The PDK used here is IHP SG13G2 with a modified .lib file: the timing, capacitance and power values were changed, while the .lef, .gds and wire RC files are unchanged. All results below are for the modified .lib, and differ from what the original PDK gives.

### src/rtl/counter.sv
// Iteration counter for the shift-and-add multiplier control path.
// After a load it counts clock edges up to LAST, then saturates and flags k.
module counter #(
    parameter int unsigned WIDTH = 3,
    parameter int unsigned LAST  = 4
) (
    input  logic clk,
    input  logic reset,
    input  logic load,
    output logic k
);

    // Terminal count at register width; LAST must fit in WIDTH bits
    localparam logic [WIDTH-1:0] LAST_C = WIDTH'(LAST);

    logic [WIDTH-1:0] counter;
    logic [WIDTH-1:0] counter_d;

    // Next count: load restarts, otherwise step until the terminal count and hold there
    always_comb begin
        counter_d = counter;
        if (load) begin
            counter_d = '0;
        end else if (counter != LAST_C) begin
            counter_d = counter + WIDTH'(1);
        end
    end

    // Count register with asynchronous clear
    always_ff @(posedge clk or posedge reset) begin
        if (reset) begin
            counter <= '0;
        end else begin
            counter <= counter_d;
        end
    end

    // Terminal flag decoded straight from the register, so load never reaches k combinationally
    assign k = (counter == LAST_C);

endmodule

### config.mk
export PLATFORM = ihp-sg13g2
export DESIGN_NAME = counter
export DESIGN_NICKNAME = d
export VERILOG_FILES = /design/src/rtl/counter.sv
export SDC_FILE = /design/constraint.sdc
export NUM_CORES = 1
export LEC_CHECK = 0
export BUFFER_PORTS_ARGS = -buffer_cell sg13g2_buf_2
export CORE_AREA = 20 20 83 86
export DETAILED_ROUTE_END_ITERATION = 6
export DIE_AREA = 0 0 103 106
export LIB_FILES = /design/modified/sg13g2_stdcell_typ_1p20V_25C.lib
export PLACE_DENSITY_LB_ADDON = 0.25
export SYNTH_ARGS = -nofsm -noshare
export SYNTH_HDL_FRONTEND = slang
export SYNTH_SLANG_ARGS = --single-unit
export TNS_END_PERCENT = 1
### constraint.sdc
create_clock -name clk -period 0.8 [get_ports clk]
set_input_delay 0.12 -clock clk [delete_from_list [all_inputs] [get_ports clk]]
set_output_delay 0.12 -clock clk [all_outputs]
set_load 0.005 [all_outputs]
### ihp-sg13g2_excerpts/config.mk
# Excerpt of ihp-sg13g2/config.mk
# A value set with ?= is a default, which the design's own settings replace.
export DONT_USE_CELLS += \
sg13g2_lgcp_1 \
sg13g2_sighold \
sg13g2_slgcp_1 \
sg13g2_dfrbp_2
export CORE_MARGIN ?= 17.5
export PLACE_DENSITY ?= 0.65
export MIN_ROUTING_LAYER    ?= Metal2
export MAX_ROUTING_LAYER    ?= Metal5
### ihp-sg13g2_excerpts/tech.lef
# Excerpt of ihp-sg13g2/lef/sg13g2_tech.lef
LAYER Metal1
  TYPE ROUTING ;
  DIRECTION HORIZONTAL ;
  PITCH 0.42 ;
  WIDTH 0.16 ;
END Metal1
LAYER Metal2
  TYPE ROUTING ;
  DIRECTION VERTICAL ;
  PITCH 0.48 ;
  WIDTH 0.20 ;
END Metal2
LAYER Metal3
  TYPE ROUTING ;
  DIRECTION HORIZONTAL ;
  PITCH 0.42 ;
  WIDTH 0.20 ;
END Metal3
LAYER Metal4
  TYPE ROUTING ;
  DIRECTION VERTICAL ;
  PITCH 0.48 ;
  WIDTH 0.20 ;
END Metal4
LAYER Metal5
  TYPE ROUTING ;
  DIRECTION HORIZONTAL ;
  PITCH 0.42 ;
  WIDTH 0.20 ;
END Metal5
# Excerpt of ihp-sg13g2/lef/sg13g2_stdcell.lef
SITE CoreSite
  CLASS CORE ;
  SIZE 0.48 BY 3.78 ;
END CoreSite
### ihp-sg13g2_excerpts/setRC.tcl
# Excerpt of ihp-sg13g2/setRC.tcl
# kohm/um and pF/um, for estimates until the routed wires are extracted.
set_layer_rc -layer Metal2 -resistance 2.53519E-03 -capacitance 1.69121E-04
set_layer_rc -layer Metal3 -resistance 1.54329E-03 -capacitance 1.82832E-04
set_layer_rc -layer Metal4 -resistance 6.31424E-04 -capacitance 1.66454E-04
set_layer_rc -layer Metal5 -resistance 6.84051E-04 -capacitance 8.57431E-05
set_wire_rc -signal -resistance 2.07259E-03 -capacitance 1.73072E-04
set_wire_rc -clock -resistance 2.48603E-03 -capacitance 1.44812E-04
### ihp-sg13g2_excerpts/modified/cells.lib
/* modified .lib: these are not the original PDK's values */
/* Excerpt of the modified library that the flow read. Cells: for some kinds of gate, the type with
   the most total area after synthesis of the first run. Some cells of the worst setup path after
   layout of the first run are included. Some of that path's arcs have their delay table, with only
   the index points near the path's slews and loads. The other tables are samples, cut to their
   first index points. Everything else is left out. */
/* /design/modified/sg13g2_stdcell_typ_1p20V_25C.lib (modified) */
library (sg13g2_stdcell_typ_1p20V_25C) {
  delay_model : table_lookup;
  capacitive_load_unit (1,pf);
  leakage_power_unit : "1pW";
  time_unit : "1ns";
  voltage_unit : "1V";
  nom_voltage : 1.2;
  power_lut_template (POWER_7x7ds1) {
    variable_1 : input_transition_time;
    variable_2 : total_output_net_capacitance;
  }
  lu_table_template (TIMING_DELAY_7x7ds1) {
    variable_1 : input_net_transition;
    variable_2 : total_output_net_capacitance;
  }
  power_lut_template (passive_POWER_7x1ds1) {
    variable_1 : input_transition_time;
  }
  cell (sg13g2_buf_2) {
    area : 9.072;
    pin (X) {
      direction : "output";
      function : "A";
      timing () {
        related_pin : "A";
        timing_sense : positive_unate;
        timing_type : combinational;
        cell_rise (TIMING_DELAY_7x7ds1) {
          index_1 ("0.0186, 0.0966");
          index_2 ("0.001, 0.0468");
          values ( \
            "0.0622358, 0.140084", \
            "0.103794, 0.182843" \
          );
        }
      }
    }
    pin (A) {
      direction : "input";
      capacitance : 0.00385031;
    }
  }
  cell (sg13g2_dfrbpq_1) {
    area : 48.9888;
    cell_leakage_power : 321.625;
    pin (Q) {
      direction : "output";
      function : "IQ";
    }
    pin (CLK) {
      direction : "input";
      capacitance : 0.00282507;
      internal_power () {
        rise_power (passive_POWER_7x1ds1) {
          index_1 ("0.0186, 0.0966");
          values ( \
            "0.0086165, 0.00831519" \
          );
        }
      }
    }
    pin (D) {
      direction : "input";
      capacitance : 0.00144801;
    }
    pin (RESET_B) {
      direction : "input";
      capacitance : 0.00518839;
    }
    ff (IQ,IQN) {
      clear : "RESET_B'";
      clocked_on : "CLK";
      next_state : "D";
    }
  }
  cell (sg13g2_dfrbpq_2) {
    area : 50.8032;
    pin (Q) {
      direction : "output";
      function : "IQ";
      timing () {
        related_pin : "CLK";
        timing_sense : non_unate;
        timing_type : rising_edge;
        cell_rise (TIMING_DELAY_7x7ds1) {
          index_1 ("0.0186, 0.0966");
          index_2 ("0.001, 0.0468, 0.078");
          values ( \
            "0.187576, 0.267954, 0.31674", \
            "0.229631, 0.309999, 0.358748" \
          );
        }
      }
    }
    pin (CLK) {
      direction : "input";
      capacitance : 0.00283464;
    }
    pin (D) {
      direction : "input";
      capacitance : 0.00145175;
    }
    pin (RESET_B) {
      direction : "input";
      capacitance : 0.00523333;
    }
    ff (IQ,IQN) {
      clear : "RESET_B'";
      clocked_on : "CLK";
      next_state : "D";
    }
  }
  cell (sg13g2_inv_1) {
    area : 5.4432;
    cell_leakage_power : 61.7431;
    pin (Y) {
      direction : "output";
      function : "!(A)";
      timing () {
        related_pin : "A";
        timing_sense : negative_unate;
        timing_type : combinational;
        cell_rise (TIMING_DELAY_7x7ds1) {
          index_1 ("0.0186, 0.0966");
          index_2 ("0.001, 0.0234");
          values ( \
            "0.0287906, 0.118856", \
            "0.0557668, 0.178331" \
          );
        }
      }
    }
    pin (A) {
      direction : "input";
      capacitance : 0.0031542;
    }
  }
  cell (sg13g2_mux2_1) {
    area : 18.144;
    cell_leakage_power : 147.803;
    pin (X) {
      direction : "output";
      function : "(!S*A0)+(S*A1)";
      timing () {
        related_pin : "A0";
        timing_sense : positive_unate;
        timing_type : combinational;
        cell_rise (TIMING_DELAY_7x7ds1) {
          index_1 ("0.0186, 0.0966, 0.174");
          index_2 ("0.001, 0.0234");
          values ( \
            "0.0637652, 0.120764", \
            "0.0924288, 0.149696", \
            "0.111934, 0.169922" \
          );
        }
      }
      internal_power () {
        related_pin : "S";
        rise_power (POWER_7x7ds1) {
          index_1 ("0.0186, 0.0966");
          index_2 ("0.001, 0.0234");
          values ( \
            "0.00880447, 0.00917365", \
            "0.00871587, 0.00906633" \
          );
        }
      }
    }
    pin (A0) {
      direction : "input";
      capacitance : 0.00283616;
    }
    pin (A1) {
      direction : "input";
      capacitance : 0.0029423;
    }
    pin (S) {
      direction : "input";
      capacitance : 0.00515132;
    }
  }
  cell (sg13g2_nand2_1) {
    area : 7.2576;
    cell_leakage_power : 40.6228;
    pin (Y) {
      direction : "output";
      function : "!(A*B)";
      timing () {
        related_pin : "A";
        timing_sense : negative_unate;
        timing_type : combinational;
        cell_rise (TIMING_DELAY_7x7ds1) {
          index_1 ("0.0186, 0.0966");
          index_2 ("0.001, 0.0234, 0.039");
          values ( \
            "0.0238539, 0.0912033, 0.136601", \
            "0.0458909, 0.135989, 0.183006" \
          );
        }
      }
    }
    pin (A) {
      direction : "input";
      capacitance : 0.0034054;
    }
    pin (B) {
      direction : "input";
      capacitance : 0.00351418;
    }
  }
  cell (sg13g2_nor2b_1) {
    area : 9.072;
    cell_leakage_power : 87.2729;
    pin (Y) {
      direction : "output";
      function : "!(A+!B_N)";
      internal_power () {
        related_pin : "B_N";
        rise_power (POWER_7x7ds1) {
          index_1 ("0.0186, 0.0966, 0.174");
          index_2 ("0.001, 0.0234");
          values ( \
            "0.00475877, 0.00494119", \
            "0.0046501, 0.0048836", \
            "0.00461373, 0.0048282" \
          );
        }
      }
    }
    pin (A) {
      direction : "input";
      capacitance : 0.00301118;
    }
    pin (B_N) {
      direction : "input";
      capacitance : 0.00233391;
    }
  }
  cell (sg13g2_nor2b_2) {
    area : 12.7008;
    pin (Y) {
      direction : "output";
      function : "!(A+!B_N)";
      timing () {
        related_pin : "B_N";
        timing_sense : positive_unate;
        timing_type : combinational;
        cell_rise (TIMING_DELAY_7x7ds1) {
          index_1 ("0.0186, 0.0966, 0.174");
          index_2 ("0.001, 0.0468");
          values ( \
            "0.0871986, 0.23752", \
            "0.129408, 0.279861", \
            "0.157431, 0.308764" \
          );
        }
      }
    }
    pin (A) {
      direction : "input";
      capacitance : 0.0058418;
    }
    pin (B_N) {
      direction : "input";
      capacitance : 0.00276088;
    }
  }
  cell (sg13g2_xnor2_1) {
    area : 14.5152;
    cell_leakage_power : 91.5405;
    pin (Y) {
      direction : "output";
      function : "!(A^B)";
      timing () {
        related_pin : "A";
        timing_sense : non_unate;
        timing_type : combinational;
        cell_rise (TIMING_DELAY_7x7ds1) {
          index_1 ("0.0186, 0.0966");
          index_2 ("0.001, 0.0234, 0.039");
          values ( \
            "0.0728908, 0.249796, 0.370305", \
            "0.109797, 0.292901, 0.413898" \
          );
        }
      }
    }
    pin (A) {
      direction : "input";
      capacitance : 0.00775807;
    }
    pin (B) {
      direction : "input";
      capacitance : 0.00702187;
    }
  }
}
# results with the modified .lib
-- Word-level counts from Yosys, hierarchy flattened
Cells that the tools add are included.
- flip-flop bits (word level): 3
- input bits: 3
- output and inout port bits: 1
- logic and storage cells: 7
- add/sub/neg operators: 1
- eq/ne operators: 2
- mux-type cells: 2
- reduce and logical (&&, ||, !) cells: 1
- operators by type and width (kind ; number):
    $mux 3 ; 2
    $add 3x1->3 const B ; 1
    $eq 3x3->1 const B ; 1
    $ne 3x3->1 const B ; 1
    $reduce_bool 2->1 ; 1

-- Logic depth before layout (Yosys ltp)
Gate-level depths: netlist of the first run.
- depth after elaboration: 3
- mapped depth: 2
- depth with buffers taken out: 2

-- Least setup slack after synthesis of the first run
OpenSTA, ideal clock, no wires.
- kind: register -> output
- from: reg counter[2]
- to: out k
- data arrival time: 0.430 ns
- data required time: 0.680 ns
- path slack: 0.250 ns
- cell stages (with the launch flop): 3
- buffers on the path: 0
- cell sequence: dfrbpq_1 > nor2b_2 > nor2b_1
- word-level cells in the longest chain between the ends: 1
- RTL lines (what ; RTL line ; text):
    start: declaration ; 16 ; logic [WIDTH-1:0] counter;
    start signal: assignment ; 34 ; counter <= counter_d;
    $eq 3x3->1 ; 39 ; assign k = (counter == LAST_C);
    end: declaration ; 10 ; output logic k
No other way between the ends.

-- Final worst setup path of the first run
Ends and elaborated chain as after synthesis.

-- The excerpt's cells in the synthesized netlist of the first run
- cells by type (library cell ; number ; total area (um^2)):
    dfrbpq_1 ; 3 ; 147.0
    mux2_1 ; 1 ; 18.1
    nor2b_1 ; 2 ; 18.1
    xnor2_1 ; 1 ; 14.5
    nor2b_2 ; 1 ; 12.7
    nand2_1 ; 1 ; 7.3
    inv_1 ; 1 ; 5.4
    types not in the excerpt (2) ; 3 ; 23.6
    total ; 13 ; 246.8

-- Slew, load and delay along the final worst setup path of the first run
Loads are pin plus wire capacitance. Wire resistance can move a delay away from a plain table lookup.
- kind: register -> output
- clock arrival at the launching flip-flop: 0.1594 ns
- arcs (library cell ; pins ; edge in and out ; wire delay to the input (ns) ; input transition (ns) ; fanout ; load (pF) ; arc delay (ns)):
    dfrbpq_2 ; CLK->Q ; rise->rise ; 0.0000 ; 0.0336 ; 2 ; 0.0077 ; 0.2075
    nor2b_2 ; B_N->Y ; rise->rise ; 0.0000 ; 0.0346 ; 2 ; 0.0078 ; 0.1182
    nor2b_2 ; B_N->Y ; rise->rise ; 0.0000 ; 0.0644 ; 1 ; 0.0045 ; 0.1236
    buf_2 ; A->X ; rise->rise ; 0.0000 ; 0.0555 ; 1 ; 0.0094 ; 0.0961
- data arrival time: 0.7050 ns
- data required time: 0.6800 ns
- path slack: -0.0250 ns

# results with the modified .lib
==> results of run 1 <==
-- cell usage after synthesis --
master	n	share of area (%)
dfrbpq_1	3	60
inv_1	1	2.2
mux2_1	1	7.4
nand2_1	1	2.9
nor2_1	2	5.9
nor2b_1	2	7.4
nor2b_2	1	5.1
nor3_1	1	3.7
xnor2_1	1	5.9
-- critical path, cell delays in order (launching register included) --
cell and delay (ns):
dfrbpq_2 0.21, nor2b_2 0.12, nor2b_2 0.12, buf_2 0.10
-- final cells by class --
cell class              count  area [um^2]  share of cell area [%]
clock buffers               3         27.2                    8.15
clock inverters             1         5.44                    1.63
inverters                   1         5.44                    1.63
multi-input cells           9         98.0                    29.3
flip-flops and latches      3          149                    44.6
repair buffers              6         49.0                    14.7
-- timing repair --
| action | in CTS | in global routing |
|---|---|---|
| pin swaps | 0 | 0 |
| endpoints found under the setup margin | 1 | 1 |
| setup buffers | 2 | 1 |
| resized for setup | 1 | 1 |
| cloned | 0 | 0 |
-- power by group --
| part | switching [W] | internal (W) |
|---|---|---|
| combinational | 0.0000121 | 0.0000220 |
| sequential | 0.0000105 | 0.000174 |
| clock | 0.0000543 | 0.0000719 |
-- metrics by stage --
step / power [W] / setup slack (ns) / utilization [%] / TNS [ns] / hold WS (ns)
finish: 0.000345 / -0.0251 / 8.85 / -0.0251 / 0.116
global route: 0.000367 / -0.0864 / 8.85 / -0.0864 / 0.110
global placement: 0.000215 / 0.108 / 7.26 / 0 / 0.295
detailed placement: 0.000214 / 0.106 / 7.26 / 0 / 0.285
CTS: 0.000348 / -0.0423 / 8.56 / -0.0423 / 0.111
floorplan: 0.000204 / 0.250 / - / 0 / 0.183
-- routing by layer --
metal,wire length [um],track usage (%),share of wire [%]
Metal2,158,1.24,35
Metal3,292,1.84,65
Metal4,0,0,0
Metal5,0,0,0
-- logic make-up (layout without fill, tap and decap cells) --
family / after synthesis / in the layout
xor+xnor: 1 / 1
buf+inv: 1 / 11
flops: 3 / 3
mux: 1 / 1
simple gates: 7 / 7
-- worst paths after layout --
| kind | startpoint | to | slack, ns | depth (start not counted) |
|---|---|---|---|---|
| max in group asynchronous | reset | counter[1] | 0.50 | 2 |
| worst max register to register | counter[1] | counter[0] | 0.13 | 4 |
| min in group asynchronous | reset | counter[2] | 0.27 | 2 |
| worst min register to register | counter[0] | counter[0] | 0.37 | 1 |
| worst max-delay path | counter[2] | k | -0.03 | 3 |
| worst min-delay path | load | counter[1] | 0.12 | 2 |
==> run_results.csv, run 1 <==
group,metric,value,unit
hold_path,hold_class,"in -> reg",
final_layout,layout-drive-gt1-share,39.1,%
drt,dr.pass1.iters,2,
sta,fin_ws,-0.0251,ns
setup_path,critPathMaxFanout,2,
run_status,violations,"negative setup slack",
final_layout,layout_commonest_cell,"buf_2",
drt,wl_per_cell,19.6,um
setup_path,cp.arrival,0.71,ns
setup_path,startpoint_type,"register",
clock_tree,cts_tree,"built",
sta,hold_violations,0,
yosys,muxShareOfSynthArea,7.35,%
grt,grt_pass1_vias,119,
yosys,synthCells,13,
sta,skew,0.000715,ns
final_layout,largest_register_ffs,3,
clock_tree,clk_latency,0.16,ns
setup_path,cp.required,0.68,ns
sta,worstMarginPinSlew,0.122,ns
clock_tree,cts_num_sinks,3,
yosys,synth-simple-area-share,25.0,%
place,gp_congestion,0.473,
final_layout,stdcell_area,334,um^2
place,dp.cells,16,
floorplanning,row_count,16,
final_layout,syn_to_final_growth,35.3,%
final_layout,nNetsFinal,27,
place,port_buffers,3,
power_and_ir_drop,power.density,1030,nW/um^2
setup_path,worst-setup-path-type,"reg -> out",
yosys,syn_nets,16,
grt,grt_first_pass_wirelength,662,um
yosys,ys_seq_area_share,59.6,%
yosys,synth_compound_area_share,0,%
drt,drtIter0Drc,5,
sta,fin_crit_sh,103,%
grt,grt-ovfl-total,0,
clock_tree,clk_pin_slew,0.03,ns
final_layout,top_register,"counter",
grt,grt_usage,0.800,%
floorplanning,nWellTaps,0,
drt,drt.antenna.violating_nets,0,
sta,period_needed,0.825,ns
yosys,synth_area_per_cell,19.0,um^2
floorplanning,pin_count,4,
final_layout,finalNonFillerCells,23,
floorplanning,initial_core_util,6.54,%
yosys,ys_seq_elements,3,
run_status,outcome,"finished, violations left",
yosys,synth_comb_area_leader,"simple AND/OR/NAND/NOR gates",
final_layout,fill_cells,293,
sta,drv_fanout,0,
yosys,netlist_area,247,um^2
drt,vias,104,
floorplanning,chipWidth,103,um
sta,rsz0062_at_grt,"true",
clock_tree,clockRootBuffer,"buf_2",
final_layout,final_cell_mix,"buf_2 (6), buf_1 (3)",
drt,viasPerCell,4.52,
place,placed_cell_area,274,um^2
sta,fmax,1210,MHz
sta,finalSetupViolations,1,
yosys,yosys.cell_types.count,9,
clock_tree,cts_buffer_depth,2,
job,max_cap_violations,0,
power_and_ir_drop,ir_worst_vdd,1050,uV
drt,routed_wl,450,um
final_layout,largestRegisters,"counter (3)",
yosys,synthXorXnorAreaFrac,5.88,%
power_and_ir_drop,p_leak,161,nW
floorplanning,chipHeight,106,um
yosys,synth_warnings,1,
clock_tree,h-tree-depth,1,
grt,grt_max_degree,5,
sta,relSlewSlack,95.2,%
floorplanning,core-area,3770,um^2
clock_tree,hold_buffers,0,
setup_path,end_kind,"output port",
floorplanning,die_area,10900,um^2
clock_tree,cts_buffers,3,
final_layout,antenna_cells,0,
drt,drc,0,
sta,final_max_slew_viol_count,0,
grt,antenna_found_initial,0,
Note: power is estimated with default switching activity, not from simulation.
==> run 2: changes to the inputs <==
--- a/config.mk
+++ b/config.mk
@@ -5,10 +5,11 @@
 export SDC_FILE = /design/constraint.sdc
 export NUM_CORES = 1
 export LEC_CHECK = 0
+export ABC_AREA = 1
 export BUFFER_PORTS_ARGS = -buffer_cell sg13g2_buf_2
-export CORE_AREA = 20 20 83 86
+export CORE_AREA = 18 18 81 84
 export DETAILED_ROUTE_END_ITERATION = 6
-export DIE_AREA = 0 0 103 106
+export DIE_AREA = 0 0 99 102
 export LIB_FILES = /design/modified/sg13g2_stdcell_typ_1p20V_25C.lib
 export PLACE_DENSITY_LB_ADDON = 0.25
 export SYNTH_ARGS = -nofsm -noshare
# results with the modified .lib
==> run_results.csv, run 2 <==
group,metric,value,unit
grt,grt_first_pass_wirelength,784,um
yosys,synthCells,17,
yosys,ys_seq_area_share,54.0,%
floorplanning,initial_core_util,6.79,%
job,max_cap_violations,0,
clock_tree,cts_tree,"built",
sta,fin_tns_setup,0,ns
grt,grt_usage,0.918,%
floorplanning,row_count,17,
final_layout,syn_to_final_growth,24.0,%
sta,worstMarginPinSlew,0.110,ns
setup_path,cp.arrival,0.66,ns
yosys,synth_area_per_cell,16.0,um^2
hold_path,hp-start,"load",
floorplanning,nWellTaps,0,
setup_path,crit_slowest_cell,"dfrbpq_2",
yosys,yosys.cell_types.count,12,
setup_path,critPathMaxFanout,5,
setup_path,cp_slowest_stage_delay,0.24,ns
sta,fin_hold_ws,0.190,ns
clock_tree,postCtsSetupRepairBufs,0,
place,dp.cells,20,
yosys,yosys.area.top_type,"dfrbpq_1",
place,gp_congestion,0.441,
setup_path,crit_chain,"nor3_2 -> buf_2",
sta,skew,0.000168,ns
clock_tree,clk_latency,0.16,ns
yosys,yosysTopAreaCellShare,54.0,%
clock_tree,cts_buffers,3,
place,hpwl,374,um
sta,finalSetupViolations,0,
setup_path,startpoint,"counter[0]",
clock_tree,hold_buffers,0,
sta,fmax,1280,MHz
grt,grt-ovfl-total,0,
place,port_buffers,3,
setup_path,cp.required,0.68,ns
drt,drtIter0Drc,5,
grt,grt_max_degree,6,
yosys,netlist_area,272,um^2
yosys,synth_commonest_cells,"dfrbpq_1 (3), nand2_1 (3), inv_1 (2)",
sta,relSlewSlack,95.6,%
final_layout,largest_register_ffs,3,
yosys,syn_nets,20,
yosys,ys_seq_elements,3,
clock_tree,clk_pin_slew,0.03,ns
setup_path,crit_family,"flip-flops",
clock_tree,clockRootBuffer,"buf_2",
clock_tree,cts_buffer_depth,2,
final_layout,finalNonFillerCells,24,
yosys,synthTopCellsByArea,"dfrbpq_1 (54%), nand2_1 (8.0%), nor3_2 (6.0%), nor2b_2 (4.7%), inv_1 (4.0%)",
clock_tree,cts_num_sinks,3,
grt,antenna_found_initial,0,
final_layout,layout_commonest_cell,"buf_2",
clock_tree,h-tree-depth,1,
power_and_ir_drop,p_total,0.000335,W
floorplanning,pin_count,4,
yosys,synth_warnings,1,
drt,drc,0,
final_layout,nNetsFinal,28,
yosys,ys_dominant_reg_cell,"dfrbpq_1",
grt,grt_pass1_vias,115,
run_status,outcome,"finished clean",
hold_path,hold_class,"in -> reg",
final_layout,largestRegisters,"counter (3)",
final_layout,top_register,"counter",
sta,rsz0062_at_grt,"true",
final_layout,antenna_cells,0,
place,pre_cts_ws,0.158,ns
sta,drv_fanout,0,
sta,fin_ws,0.0189,ns
setup_path,startpoint_type,"register",
floorplanning,core-area,4010,um^2
drt,drt.antenna.violating_nets,0,
floorplanning,chipHeight,102,um
setup_path,end_kind,"output port",
power_and_ir_drop,p_leak,170,nW
final_layout,final_cell_mix,"buf_2 (6), inv_1 (3), nand2_1 (3), dfrbpq_2 (3)",
floorplanning,chipWidth,99,um
power_and_ir_drop,power.density,991,nW/um^2
setup_path,worst-setup-path-type,"reg -> out",
sta,final_max_slew_viol_count,0,
drt,vias,113,
sta,fin_crit_sh,97.6,%
sta,period_needed,0.781,ns
drt,routed_wl,476,um
drt,dr.pass1.iters,4,
setup_path,timing.rr.start,"counter[0]",
drt,viasPerCell,4.71,
sta,hold_violations,0,
final_layout,layout-drive-gt1-share,58.3,%
drt,wl_per_cell,19.8,um
setup_path,crit_buf_inv,1,
floorplanning,die_area,10100,um^2
power_and_ir_drop,ir_worst_vdd,1820,uV
-- run 2: cell count changes after synthesis, sizes merged --
cell / change
mux2: -1
nand2: +3
o21ai: +1
nor2: -1
nor2b: -1
xnor2: -1
inv: +3
nand3: +1
-- run 2: power breakdown --
part / internal [W] / total [W] / switching, W
Clock: 0.0000719 / 0.000126 / 0.0000543
Combinational: 0.0000135 / 0.0000250 / 0.0000115
Sequential: 0.000172 / 0.000183 / 0.0000115
-- run 2: metrics by stage --
stage	area (um^2)	util, %
2_1_floorplan	272	-
3_3_place_gp	299	7.47
3_5_place_dp	299	7.47
4_1_cts	337	8.42
5_1_grt	337	8.42
6_report	337	8.42
-- run 2: metal layers --
metal   vias to the layer above  routed length [um]  GRT usage (%)
Metal1                       66                   -              -
Metal4                        0                   0              0
Metal3                        0                 147          0.855
Metal5                        -                   0              0
Metal2                       47                 329           3.06
-- run 2: repair_timing --
item / in CTS / in global routing
endpoints found under the setup margin: 1 / 1
endpoints found under the hold margin: 0 / 0
gates resized for setup: 3 / 0
gates cloned: 0 / 0
-- run 2: cell families after synthesis --
logic type	count (synthesis)	synth area share, %
and+or+nand+nor	9	32.0
DFF	3	54.0
buffers and inverters	4	10.7
AOI/OAI and AO/OA	1	3.33
-- run 2: area by class of cell --
type	instances	area (um^2)
flip-flops and latches	3	152
inverters	4	29.0
clock buffers	3	27.2
repair buffers	3	27.2
clock inverters	1	5.44
fillers	320	3670
multi-input cells	10	96.2
-- run 2: worst paths after layout --
check / endpoint / slack [ns] / depth (start not counted)
max in group asynchronous: counter[0] / 0.51 / 2
setup reg to reg: counter[2] / 0.21 / 3
setup / recovery: k / 0.02 / 2
hold / removal: counter[1] / 0.19 / 4
min in group asynchronous: counter[1] / 0.26 / 2
hold reg to reg: counter[1] / 0.41 / 2
-- run 2: worst register-to-register path, stage by stage (launching register included) --
cell	delay, ns
dfrbpq_2	0.25
nand2_2	0.07
nand2_1	0.04
nor2b_2	0.10
==> run 3: changes to the inputs <==
--- a/config.mk
+++ b/config.mk
@@ -6,7 +6,7 @@
 export NUM_CORES = 1
 export LEC_CHECK = 0
 export ABC_AREA = 1
-export BUFFER_PORTS_ARGS = -buffer_cell sg13g2_buf_2
+export BUFFER_PORTS_ARGS = -buffer_cell sg13g2_buf_4
 export CORE_AREA = 18 18 81 84
 export DETAILED_ROUTE_END_ITERATION = 6
 export DIE_AREA = 0 0 99 102
# results with the modified .lib
==> run_results.csv, run 3 (same netlist as run 2, synthesis figures left out) <==
group,metric,value,unit
run_status,outcome,"finished, violations left",
run_status,violations,"negative setup slack",
clock_tree,clk_latency,0.16,ns
clock_tree,cts_num_sinks,3,
setup_path,critPathMaxFanout,2,
sta,relSlewSlack,95.0,%
sta,final_max_slew_viol_count,0,
hold_path,hold_class,"in -> reg",
clock_tree,hold_buffers,0,
floorplanning,chipWidth,99,um
drt,wl_per_cell,17.9,um
setup_path,startpoint_type,"register",
clock_tree,clk_pin_slew,0.04,ns
floorplanning,chipHeight,102,um
drt,drt.antenna.violating_nets,0,
setup_path,worst-setup-path-type,"reg -> out",
final_layout,largest_register_ffs,3,
place,port_buffers,3,
clock_tree,h-tree-depth,1,
drt,drc,0,
place,dp.cells,20,
final_layout,layout_commonest_cell,"buf_1",
drt,dr_wl_metal4,5,um
drt,routed_wl,520,um
drt,viasPerCell,4.66,
final_layout,seq_area,152,um^2
hold_path,whs_endpoint,"counter[0]",
clock_tree,cts_buffer_depth,2,
final_layout,largestRegisters,"counter (3)",
power_and_ir_drop,ir_worst_vdd,1220,uV
place,gp_congestion,0.440,
setup_path,worst-r2r-cell-count,4,
setup_path,timing.rr.end,"counter[2]",
setup_path,timing.rr.start,"counter[0]",
floorplanning,pin_count,4,
final_layout,finalNonFillerCells,29,
grt,grt-ovfl-total,0,
job,max_cap_violations,0,
floorplanning,row_count,17,
floorplanning,core-area,4010,um^2
sta,rsz0062_at_grt,"true",
drt,vias,135,
floorplanning,die_area,10100,um^2
final_layout,multiInputGateArea,96.2,um^2
final_layout,fill_cells,313,
sta,fmax,1250,MHz
power_and_ir_drop,p_leak,170,nW
sta,fin_ws,-0.00259,ns
grt,grt_max_degree,6,
grt,grt_usage,0.897,%
grt,grt_pass1_vias,126,
sta,skew,0.00222,ns
final_layout,fin_util,9.73,%
drt,drtIter0Drc,8,
floorplanning,nWellTaps,0,
sta,worstMarginPinSlew,0.124,ns
sta,finalSetupViolations,1,
final_layout,top_register,"counter",
setup_path,cp.required,0.68,ns
sta,fin_crit_sh,100,%
final_layout,antenna_cells,0,
hold_path,worstHoldPathCells,4,
place,hpwl,363,um
sta,period_needed,0.803,ns
sta,hold_violations,0,
final_layout,layout-drive-gt1-share,48.3,%
setup_path,reg2reg_slack,0.14,ns
clock_tree,cts_buffers,3,
floorplanning,initial_core_util,6.79,%
grt,antenna_found_initial,0,
final_layout,syn_to_final_growth,43.3,%
clock_tree,cts_tree,"built",
sta,drv_fanout,0,
final_layout,nNetsFinal,33,
setup_path,end_kind,"output port",
drt,wirelength_metal2,367,um
hold_path,hp-start,"load",
power_and_ir_drop,power.density,884,nW/um^2
drt,dr_wl_metal3,147,um
setup_path,cp.arrival,0.68,ns
drt,dr.pass1.iters,3,
grt,grt_first_pass_wirelength,806,um
clock_tree,clockRootBuffer,"buf_2",
[run 3: cell count changes in the layout (fill, tap and decap cells not counted)]
| cell | previous run | this run |
|---|---|---|
| buf_2 | 6 | 3 |
| buf_4 | 0 | 3 |
| buf_1 | 0 | 5 |
[run 3: report_power, final]
part	internal [W]	switching [W]
sequential	0.000172	0.00000885
clock	0.0000719	0.0000554
combinational	0.0000204	0.0000163
[run 3: layer usage]
layer   GRT usage [%]  share of wire, %  vias up
Metal5              0                 0        -
Metal4              0              0.96        0
Metal3          0.669                28        2
Metal2           3.20                71       57
Metal1              -                 -       76
[run 3: final cells by class]
class,instances,area share [%]
Sequential cell,3,39.1
Multi-Input combinational cell,10,24.7
Timing Repair Buffer,8,20.5
Inverter,4,7.44
Clock buffer,3,6.98
Clock inverter,1,1.40
[run 3: per-stage QoR]
step	TNS (ns)	total power, W	cell area [um^2]	hold WS, ns	setup slack, ns
5_1_grt	-0.0500	0.000360	390	0.204	-0.0500
3_5_place_dp	0	0.000209	316	0.375	0.116
6_report	-0.00259	0.000345	390	0.204	-0.00259
3_3_place_gp	0	0.000210	316	0.379	0.107
2_1_floorplan	0	0.000198	272	0.267	0.223
4_1_cts	-0.0507	0.000342	372	0.206	-0.0507
[run 3: repair_timing]
action / CTS / global route
gates cloned: 0 / 0
gates resized for setup: 1 / 2
setup buffers: 3 / 2
setup endpoints to repair: 1 / 1
pin swaps: 1 / 1
[run 3: worst max path at each step]
stage / from / slack, ns / to
after floorplan: counter[0] / 0.22 / counter[2]
after global placement: counter[0] / 0.11 / k
after detailed placement: counter[0] / 0.12 / k
after CTS: counter[2] / -0.05 / k
after global routing: counter[2] / -0.05 / k
final: counter[2] / -0.003 / k
[run 3: worst max-delay path, stage by stage, from the launching register on]
cell      delay, ns
dfrbpq_2       0.22
inv_4          0.04
nor3_2         0.11
buf_4          0.14
